**src/rtl/game_defs_pkg.sv**
```systemverilog
// rtl/game_defs_pkg.sv - shared action codes, bit indices and priority select for the player FSMs
package game_defs;

  localparam int ACT_W = 6;

  localparam int IDX_MOVE_RIGHT = 5;
  localparam int IDX_MOVE_LEFT  = 4;
  localparam int IDX_WAIT       = 3;
  localparam int IDX_JUMP       = 2;
  localparam int IDX_KICK       = 1;
  localparam int IDX_PUNCH      = 0;

  localparam logic [ACT_W-1:0] ACT_MOVE_RIGHT = 6'b100000;
  localparam logic [ACT_W-1:0] ACT_MOVE_LEFT  = 6'b010000;
  localparam logic [ACT_W-1:0] ACT_WAIT       = 6'b001000;
  localparam logic [ACT_W-1:0] ACT_JUMP       = 6'b000100;
  localparam logic [ACT_W-1:0] ACT_KICK       = 6'b000010;
  localparam logic [ACT_W-1:0] ACT_PUNCH      = 6'b000001;
  localparam logic [ACT_W-1:0] ACT_IDLE       = 6'b000000;

  typedef enum logic {
    ST_READY,
    ST_COOLDOWN
  } jump_state_t;

  // Priority order does not follow bit order: PUNCH > KICK > JUMP > RIGHT > LEFT > WAIT.
  function automatic logic [ACT_W-1:0] prio_select(input logic [ACT_W-1:0] cand);
    if (cand[IDX_PUNCH])           return ACT_PUNCH;
    else if (cand[IDX_KICK])       return ACT_KICK;
    else if (cand[IDX_JUMP])       return ACT_JUMP;
    else if (cand[IDX_MOVE_RIGHT]) return ACT_MOVE_RIGHT;
    else if (cand[IDX_MOVE_LEFT])  return ACT_MOVE_LEFT;
    else if (cand[IDX_WAIT])       return ACT_WAIT;
    else                           return ACT_IDLE;
  endfunction

endpackage

```
**src/rtl/player_action_encoder_debouncer.sv**
```systemverilog
// rtl/player_action_encoder_debouncer.sv - one-bit synchronizer, debouncer and rising-edge pulse
module button_debouncer #(
  parameter int DEBOUNCE_CYCLES = 4
) (
  input  logic clk,
  input  logic rst_n,
  input  logic btn_raw,
  output logic level,
  output logic rise
);

  localparam int CW = (DEBOUNCE_CYCLES > 1) ? $clog2(DEBOUNCE_CYCLES) : 1;
  localparam logic [CW-1:0] CNT_MAX = CW'(DEBOUNCE_CYCLES - 1);

  logic          sync_meta;
  logic          sync_q;
  logic [CW-1:0] cnt;
  logic          flip;

  assign flip = (sync_q != level) && (cnt == CNT_MAX);
  // Pulse in the cycle the level is about to go high so pending captures it on the same edge.
  assign rise = flip & ~level;

  always_ff @(posedge clk or negedge rst_n) begin
    if (!rst_n) begin
      sync_meta <= 1'b0;
      sync_q    <= 1'b0;
      level     <= 1'b0;
      cnt       <= '0;
    end else begin
      sync_meta <= btn_raw;
      sync_q    <= sync_meta;
      if (sync_q == level) begin
        cnt <= '0;
      end else if (flip) begin
        level <= sync_q;
        cnt   <= '0;
      end else begin
        cnt <= cnt + 1'b1;
      end
    end
  end

endmodule

```
**src/rtl/player_action_encoder.sv**
```systemverilog
// rtl/player_action_encoder.sv - debounced buttons to one-hot per-tick action with jump cooldown
module player_action_encoder
  import game_defs::*;
#(
  parameter int DEBOUNCE_CYCLES = 4,
  parameter int JUMP_COOLDOWN   = 2
) (
  input  logic             clk,
  input  logic             rst_n,
  input  logic             tick,
  input  logic [ACT_W-1:0] btn_raw,
  output logic [ACT_W-1:0] player_input,
  output logic             action_valid
);

  localparam int CDW = (JUMP_COOLDOWN > 0) ? $clog2(JUMP_COOLDOWN + 1) : 1;

  logic [ACT_W-1:0] dbn;
  logic [ACT_W-1:0] rise;
  logic [ACT_W-1:0] pending;
  logic [ACT_W-1:0] candidates;
  logic [ACT_W-1:0] winner;
  jump_state_t      state, state_next;
  logic [CDW-1:0]   cd_cnt, cd_next;

  for (genvar i = 0; i < ACT_W; i++) begin : g_btn
    button_debouncer #(
      .DEBOUNCE_CYCLES(DEBOUNCE_CYCLES)
    ) u_dbn (
      .clk    (clk),
      .rst_n  (rst_n),
      .btn_raw(btn_raw[i]),
      .level  (dbn[i]),
      .rise   (rise[i])
    );
  end

  // WAIT is level-sensitive so a held WAIT keeps reaching the FSM every tick.
  always_comb begin
    candidates           = pending;
    candidates[IDX_WAIT] = pending[IDX_WAIT] | dbn[IDX_WAIT];
    if (state == ST_COOLDOWN) candidates[IDX_JUMP] = 1'b0;
    winner = prio_select(candidates);
  end

  always_comb begin
    state_next = state;
    cd_next    = cd_cnt;
    if (tick) begin
      case (state)
        ST_READY: begin
          if (winner == ACT_JUMP) begin
            cd_next    = CDW'(JUMP_COOLDOWN);
            state_next = ST_COOLDOWN;
          end
        end
        ST_COOLDOWN: begin
          if (cd_cnt <= CDW'(1)) begin
            cd_next    = '0;
            state_next = ST_READY;
          end else begin
            cd_next = cd_cnt - 1'b1;
          end
        end
        default: begin
          cd_next    = '0;
          state_next = ST_READY;
        end
      endcase
    end
  end

  always_ff @(posedge clk or negedge rst_n) begin
    if (!rst_n) begin
      state  <= ST_READY;
      cd_cnt <= '0;
    end else begin
      state  <= state_next;
      cd_cnt <= cd_next;
    end
  end

  // An edge arriving with tick belongs to the next window.
  always_ff @(posedge clk or negedge rst_n) begin
    if (!rst_n) begin
      pending      <= '0;
      player_input <= ACT_IDLE;
      action_valid <= 1'b0;
    end else begin
      pending      <= tick ? rise : (pending | rise);
      action_valid <= tick;
      if (tick) player_input <= winner;
    end
  end

endmodule

```
**config.mk**
```make
export PLATFORM = ihp-sg13g2
export DESIGN_NAME = player_action_encoder
export DESIGN_NICKNAME = d
export VERILOG_FILES = /design/src/rtl/game_defs_pkg.sv /design/src/rtl/player_action_encoder_debouncer.sv /design/src/rtl/player_action_encoder.sv
export SDC_FILE = /design/constraint.sdc
export NUM_CORES = 1
export LEC_CHECK = 0
export BUFFER_PORTS_ARGS = -buffer_cell sg13g2_buf_2
export CAP_MARGIN = 20
export CORE_ASPECT_RATIO = 1.2
export CORE_UTILIZATION = 55
export CTS_BUF_LIST = sg13g2_buf_16
export CTS_CLUSTER_SIZE = 7
export DETAILED_ROUTE_END_ITERATION = 16
export PLACE_DENSITY = 0.78
export SLEW_MARGIN = 40
export SYNTH_ARGS = -nofsm -noshare
export SYNTH_HDL_FRONTEND = slang
export SYNTH_SLANG_ARGS = --single-unit
```
**constraint.sdc**
```tcl
create_clock -name clk -period 1.9 [get_ports clk]
set_clock_uncertainty 0.15 [all_clocks]
set_input_delay 0.095 -clock clk [delete_from_list [all_inputs] [get_ports clk]]
set_output_delay 0.095 -clock clk [all_outputs]
set_load 0.02 [all_outputs]
```
==> results.cfg, run 1 <==
[clocking]
numCtsBuffers = 9
cts_buffer_depth = 2
cts-root-buf = buf_16
cts_tree = done
clk_latency_ps = 160
path_clk_slew_ps = 20
clock-sinks = 46
cts.htree.levels = 3
postCtsSetupRepairBufs = 0

[drt]
drt_iter0_markers = 40
ant_nets = 0
drc_errors = 0
num_vias = 1003
routed_wl_mm = 3.75
dr.pass1.iters = 4
routedWlPerCell_um = 21.7
routed_via_density = 5.80

[layout]
syn_to_final_growth_pct = 22.7
drive_gt1_share_pct = 15.6
nNetsFinal = 182
postLayoutCellArea_um2 = 3860
layout_common_cells = dfrbpq_1 (46), nand2_1 (15), buf_2 (15), nor2_1 (13), o21ai_1 (13)
fillCellCount = 196
diodes = 0
layout_commonest_cell = dfrbpq_1

[synthesis]
syn-mean-instance-area_um2 = 24.2
ys_seq_area_share_pct = 71.7
yosys_warnings = 1
ys_ff_latch = 46
synth_nets = 139
netlist_area_um2 = 3140
synth_cells = 130
synthDistinctLibCells = 17

[setup_path]
critical_path_class = in -> reg
cp.arrival_ps = 1170
crit_path_max_fanout = 8
cp.required_ps = 1790
start_kind = input pin
endpoint_kind = flop

[floorplan]
initial_utilization_pct = 57.7
chipWidth_um = 104
rows = 21
n_tap_cell = 0
die_y_um = 118
coreArea_um2 = 5450
fp.dieArea_um2 = 12300
ioPinCount = 16

[timing]
timing.hold.ws_ps = 38.8
fin_ws_ps = 626
slew_headroom_pct = 91.4
setup_viol = 0
hold_viol_final = 0
rsz0062_at_grt = false
finalCriticalPeriod_ps = 1270
maxSlewViolCount = 0
max_clock_freq_mhz = 785
tightest_slew_ps = 216
drv_fanout = 0
fin_crit_sh_pct = 67.1
fin_tns_setup_ps = 0

[pwr]
p_leak_nw = 140
power_density_nw_per_um2 = 796
ir_drop_mv = 5.69
finalPower_mw = 3.07

[placed_design]
port_buffers = 15
detailed_place_hpwl_mm = 2.74
post-place-ws_ps = 838
dpl_cell_area_um2 = 3310
gp_congestion = 0.458

[global_route]
antenna_found_initial = 0
grt_pass1_wl_mm = 6.30
globalRouteOverflowTotal = 0
grt_usage_pct = 4.74
grt_max_degree = 9
grt_pass1_vias = 1062

[run_status]
status = finished, final reports clean

[hold_path]
min_path_type = reg -> reg

[job]
cap_violations = 0
[kinds of logic after synthesis]
kind of cell	Yosys count	share of synthesized area, %
compound gates	14	4.16
mux	8	4.73
simple gates	41	10.6
xor+xnor	12	5.54
buf+inv	9	3.23
flops	46	71.7
[area by class of cell]
type                       count  area (µm²)  share of cell area (%)
sequential                    46        2250                    58.4
multi-input combinational     75         787                    20.4
clock buffer                   9         408                    10.6
timing repair buffer          33         339                    8.80
inverter                       8        56.2                    1.46
clock inverter                 2        10.9                   0.282
[report_power, final]
group | switching, mW | internal [mW] | total, mW
Sequential | 0.117 | 1.65 | 1.76
Combinational | 0.154 | 0.190 | 0.344
Clock | 0.271 | 0.690 | 0.962
[path summary, 6_finish.rpt]
path | cells after the start | start | to | slack (ps)
setup / recovery | 6 | tick | cd_cnt[0]$_DFFE_PN0P_ | 630
hold / removal | 0 | g_btn[4].u_dbn.sync_meta$_DFF_PN0_ | g_btn[4].u_dbn.sync_q$_DFF_PN0_ | 40
setup reg to reg | 3 | state$_DFFE_PN0P_ | cd_cnt[0]$_DFFE_PN0P_ | 960
hold reg to reg | 0 | g_btn[4].u_dbn.sync_meta$_DFF_PN0_ | g_btn[4].u_dbn.sync_q$_DFF_PN0_ | 40
max in group asynchronous | 5 | rst_n | g_btn[5].u_dbn.cnt[0]$_DFF_PN0_ | 680
min in group asynchronous | 2 | rst_n | g_btn[2].u_dbn.cnt[0]$_DFF_PN0_ | 360
[Yosys cell counts]
| cell type | instances | share of area, % |
|---|---|---|
| nand2_1 | 15 | 3.5 |
| nand4_1 | 4 | 1.4 |
| o21ai_1 | 13 | 3.8 |
| buf_16 | 1 | 1.4 |
| inv_8 | 1 | 0.58 |
| nor2_1 | 13 | 3.0 |
| mux2_1 | 6 | 3.5 |
| inv_1 | 7 | 1.2 |
| xnor2_1 | 12 | 5.5 |
| a21o_1 | 1 | 0.40 |
| nand2b_1 | 5 | 1.4 |
| or4_1 | 1 | 0.46 |
| nor3_1 | 1 | 0.29 |
| and2_1 | 1 | 0.29 |
| dfrbpq_1 | 46 | 72 |
| nor2b_1 | 1 | 0.29 |
| mux2_2 | 2 | 1.3 |
[critical path, stage by stage]
cell,delay [ps]
dlygate4sd3_1,350
buf_2,110
buf_1,190
inv_8,60
or4_1,230
a21o_1,130
[routing by layer]
metal	global-route usage, %	vias to the layer above	routed length (µm)	part of all wire (%)
Metal5	0	-	0	0
Metal4	0.0790	0	95	2.5
Metal3	6.90	17	1570	42
Metal2	12.7	432	2080	56
Metal1	-	554	-	-
[flip-flops by register name, summed over array words and instances (netlist names)]
name	flops
action_valid	1
cd_cnt	2
g_btn.u_dbn.cnt	12
g_btn.u_dbn.level	6
g_btn.u_dbn.sync_meta	6
g_btn.u_dbn.sync_q	6
pending	6
player_input	6
state	1
[stage by stage]
| step | util [%] | instances |
|---|---|---|
| 2_1_floorplan | - | 130 |
| 3_3_place_gp | 60.7 | 154 |
| 3_5_place_dp | 60.7 | 154 |
| 4_1_cts | 70.8 | 173 |
| 5_1_grt | 70.8 | 173 |
| 6_report | 70.8 | 173 |
[repair_timing]
| item | in CTS | in global routing |
|---|---|---|
| gates resized for setup | 0 | 0 |
| hold buffers | 8 | 0 |
| hold endpoints to repair | 13 | 0 |
(Power assumes the default switching activity.)
==> inputs of run 2 (changes only) <==
Settings changed: CORE_UTILIZATION 55 to 51, PLACE_DENSITY 0.78 to 0.76.
Clock period 1.9 ns to 1.1 ns, I/O delays scaled along.
==> run 2 against run 1 <==
  * Die area increased by 5.3%
  * Worst setup slack got worse by 580 ps
  * Hold slack improved by 1.4 ps
  * Sequential cell count unchanged
  * Total power increased by 74%
  * First-iteration DRC count decreased by 13%
  * Critical path type unchanged
  * Largest cell class unchanged
==> results.cfg, run 2 (synthesis gave the netlist of run 1 again) <==
[layout]
multi_input_area_um2 = 787
postLayoutCellArea_um2 = 3850
layout_commonest_cell = dfrbpq_1
layout_common_cells = dfrbpq_1 (46), buf_2 (18), nand2_1 (15), nor2_1 (13), o21ai_1 (13)
fin_cells = 171
drive_gt1_share_pct = 17.5
diodes = 0
largest_register = g_btn.u_dbn.cnt
layout.area.seq_um2 = 2250
fillCellCount = 260
largest_reg_flops = 12
syn_to_final_growth_pct = 22.4
nNetsFinal = 180

[timing]
slew_headroom_pct = 91.3
fin_tns_setup_ps = 0
max_clock_freq_mhz = 950
hold_viol_final = 0
rsz0062_at_grt = false
fin_crit_sh_pct = 95.7
tightest_slew_ps = 218
finalCriticalPeriod_ps = 1050
maxSlewViolCount = 0
timing.hold.ws_ps = 40.2
setup_viol = 0
drv_fanout = 0

[global_route]
grt_util_metal3_pct = 7.33
use_metal4_pct = 0
busiest_layer = Metal2
grt_pass1_wl_mm = 6.85
grt_pass1_vias = 1098
globalRouteOverflowTotal = 0
grt_max_degree = 9
grt_usage_pct = 5.02
grt.metal2_usage_pct = 13.5
antenna_found_initial = 0

[placed_design]
dp.cells = 152
gp_congestion = 0.472
detailed_place_hpwl_mm = 2.99
port_buffers = 15
dpl_cell_area_um2 = 3300

[clocking]
clk_latency_ps = 160
cts.htree.levels = 3
cts_buffer_depth = 2
path_clk_slew_ps = 20
numCtsBuffers = 9
cts_tree = done
cts_resized = 0
cts-root-buf = buf_16
clock-sinks = 46

[floorplan]
chipWidth_um = 107
n_tap_cell = 0
fp.dieArea_um2 = 12900
ioPinCount = 16
rows = 22
coreArea_um2 = 5910
initial_utilization_pct = 53.2
die_y_um = 121

[drt]
drt_iter0_markers = 35
routedWlPerCell_um = 24.2
drc_errors = 0
num_vias = 1032
routed_wl_mm = 4.14
dr.pass1.iters = 4
ant_nets = 0
metal2Wirelength_mm = 2.48
routed-wl-metal4_um = 40
routed_via_density = 6.04
wl_metal3_mm = 1.62

[setup_path]
cp.arrival_ps = 940
crit_path_max_fanout = 8
path_buf_inv = 3
cpPeakStageDelay_ps = 340
start_kind = input pin
crit_family = buffers and inverters
endpoint_kind = flop
cp_slowest_cell = dlygate4sd3_1
cp.required_ps = 990
path_cells = dlygate4sd3_1, buf_2, inv_8, or4_1, a21o_1
critical_path_class = in -> reg

[pwr]
power_density_nw_per_um2 = 1390
p_leak_nw = 163
ir_drop_mv = 9.51
finalPower_mw = 5.33

[run_status]
status = finished, final reports clean

[job]
cap_violations = 0

[hold_path]
min_path_type = reg -> reg
==> run 2: changes by cell type in the layout (fill, tap and decap cells not counted) <==
cell,delta
buf_2,+3
buf_1,-5
==> run 2: metrics by stage <==
stage / setup WS [ps] / utilization, %
finish: 47.5 / 65.1
global route: 19.5 / 65.1
CTS: 57.1 / 65.1
floorplan: 260 / -
detailed placement: 182 / 55.8
global placement: 238 / 55.8
==> run 2: path summary, 6_finish.rpt <==
path,start,to,slack (ps),cells after the start
max,tick,cd_cnt[0]$_DFFE_PN0P_,50,5
max in group asynchronous,rst_n,pending[4]$_DFF_PN0_,130,4
max reg2reg,pending[0]$_DFF_PN0_,player_input[4]$_DFFE_PN0P_,170,3
min in group asynchronous,rst_n,g_btn[1].u_dbn.cnt[0]$_DFF_PN0_,310,2
min reg2reg,g_btn[4].u_dbn.sync_meta$_DFF_PN0_,g_btn[4].u_dbn.sync_q$_DFF_PN0_,40,0
min,g_btn[4].u_dbn.sync_meta$_DFF_PN0_,g_btn[4].u_dbn.sync_q$_DFF_PN0_,40,0
==> run 2: per-layer routing <==
layer   vias up  share of wire, %
Metal2      472                60
Metal4        0              0.97
Metal5        -                 0
Metal1      544                 -
Metal3       16                39
==> run 2: timing repair <==
item	in CTS	in global routing
hold endpoints to repair	8	0
hold buffers	8	0
setup buffers	0	0
==> run 2: cell type report <==
type,count,area share [%]
Inverter,8,1.46
Sequential cell,46,58.6
Multi-Input combinational cell,75,20.5
Clock inverter,2,0.283
Clock buffer,9,10.6
Timing Repair Buffer,31,8.58
==> run 2: where the power goes <==
part	total, mW	internal [mW]	switching (mW)
clock	1.68	1.19	0.490
sequential	3.05	2.85	0.206
combinational	0.597	0.328	0.269
==> inputs of run 3 (changes only) <==
Settings changed: HOLD_SLACK_MARGIN from default to 0.08.
==> run 3 against run 2 <==
  * Non-clock buffer count is 6 higher
  * First-iteration DRC count up 5.7%
  * Combinational power is 2% higher
  * Sequential share of layout area is 1.5 points lower
  * Clock power about the same
  * Cell area is 2.5% higher
  * Global-route usage grew 0.091 points
  * Critical endpoint unchanged
  * Critical path depth unchanged
  * Core utilization up 1.7 points
  * Hold slack gained 91 ps
  * Sequential cell count did not move
  * Sequential power about the same
==> results.cfg, run 3 (synthesis gave the netlist of run 1 again) <==
[run_status]
status = finished, final reports clean

[drt]
dr.pass1.iters = 4
drc_errors = 0
ant_nets = 0
routedWlPerCell_um = 23.8
routed_wl_mm = 4.21
drt_iter0_markers = 37
routed_via_density = 5.94
num_vias = 1052

[clocking]
cts_buffer_depth = 2
numCtsBuffers = 9
clk_latency_ps = 160
cts_resized = 0
cts.htree.levels = 3
clock-sinks = 46
cts-root-buf = buf_16
cts_tree = done
path_clk_slew_ps = 20

[global_route]
grt_pass1_wl_mm = 6.98
grt_usage_pct = 5.11
grt_pass1_vias = 1118
antenna_found_initial = 0
globalRouteOverflowTotal = 0
grt_max_degree = 9

[timing]
slew_headroom_pct = 91.3
fin_tns_setup_ps = 0
max_clock_freq_mhz = 950
maxSlewViolCount = 0
fin_ws_ps = 47.2
finalCriticalPeriod_ps = 1050
drv_fanout = 0
tightest_slew_ps = 218
fin_crit_sh_pct = 95.7
rsz0062_at_grt = false
setup_viol = 0
hold_viol_final = 0

[layout]
largest_register = g_btn.u_dbn.cnt
syn_to_final_growth_pct = 25.5
fin_cells = 177
layout_commonest_cell = dfrbpq_1
drive_gt1_share_pct = 16.9
nNetsFinal = 186
largest_reg_flops = 12
finalCoreUtilization_pct = 66.8
diodes = 0
layout_common_cells = dfrbpq_1 (46), buf_2 (18), nand2_1 (15), dlygate4sd3_1 (14)

[floorplan]
coreArea_um2 = 5910
die_y_um = 121
n_tap_cell = 0
chipWidth_um = 107
initial_utilization_pct = 53.2
ioPinCount = 16
fp.dieArea_um2 = 12900
rows = 22

[pwr]
power_density_nw_per_um2 = 1350
ir_drop_mv = 9.49
finalPower_mw = 5.34
p_leak_nw = 159

[placed_design]
gp_congestion = 0.472
port_buffers = 15
dp.cells = 152
detailed_place_hpwl_mm = 2.99
post-place-ws_ps = 182

[setup_path]
cp.arrival_ps = 950
cp.required_ps = 990
critical_path_class = in -> reg
start_kind = input pin
crit_path_max_fanout = 8
endpoint_kind = flop

[hold_path]
min_path_type = reg -> reg

[job]
cap_violations = 0
## run 3: changes by cell type in the layout (fill, tap and decap cells not counted)
| cell | previous run | this run |
|---|---|---|
| dlygate4sd3_1 | 8 | 14 |
## run 3: per-layer routing
| metal | track usage (%) | vias to the layer above | routed length (µm) |
|---|---|---|---|
| Metal1 | - | 557 | - |
| Metal2 | 13.7 | 478 | 2540 |
| Metal3 | 7.44 | 17 | 1630 |
| Metal4 | 0 | 0 | 38 |
| Metal5 | 0 | - | 0 |
## run 3: metrics by stage
stage                     area, µm²  hold WS, ps
after floorplan                3140        -62.8
after global placement         3300        -4.08
after detailed placement       3300        -4.07
after CTS                      3940          132
after global routing           3940          144
final                          3940          132
## run 3: critical path, stage by stage
cell           delay (ps)
dlygate4sd3_1         340
buf_2                 140
inv_8                  50
or4_1                 230
a21o_1                130
## run 3: path summary, 6_finish.rpt
path                                                 startpoint                         endpoint  slack (ps)  cells past startpoint
worst max-delay path                                       tick            cd_cnt[0]$_DFFE_PN0P_          50                      5
worst max register to register             pending[0]$_DFF_PN0_      player_input[4]$_DFFE_PN0P_         170                      3
max in group asynchronous                                 rst_n             pending[4]$_DFF_PN0_         130                      4
worst min-delay path            g_btn[2].u_dbn.cnt[0]$_DFF_PN0_  g_btn[2].u_dbn.cnt[0]$_DFF_PN0_         130                      1
min in group asynchronous                                 rst_n  g_btn[1].u_dbn.cnt[0]$_DFF_PN0_         320                      2
worst min register to register  g_btn[2].u_dbn.cnt[0]$_DFF_PN0_  g_btn[2].u_dbn.cnt[0]$_DFF_PN0_         130                      1
## run 3: final cells by class
class | count | area (µm²)
inverters | 8 | 56.2
clock inverters | 2 | 10.9
multi-input cells | 75 | 787
repair buffers | 37 | 428
clock buffers | 9 | 408
flip-flops and latches | 46 | 2250
fillers | 253 | 1960
## run 3: power breakdown
| group | total, mW | internal [mW] | switching (mW) |
|---|---|---|---|
| Combinational | 0.610 | 0.339 | 0.270 |
| Sequential | 3.05 | 2.85 | 0.206 |
| Clock | 1.68 | 1.19 | 0.491 |
## run 3: what timing repair did
action / 4_1_cts / 5_1_grt
hold buffers: 14 / 0
setup buffers: 0 / 0
hold endpoints to repair: 22 / 0
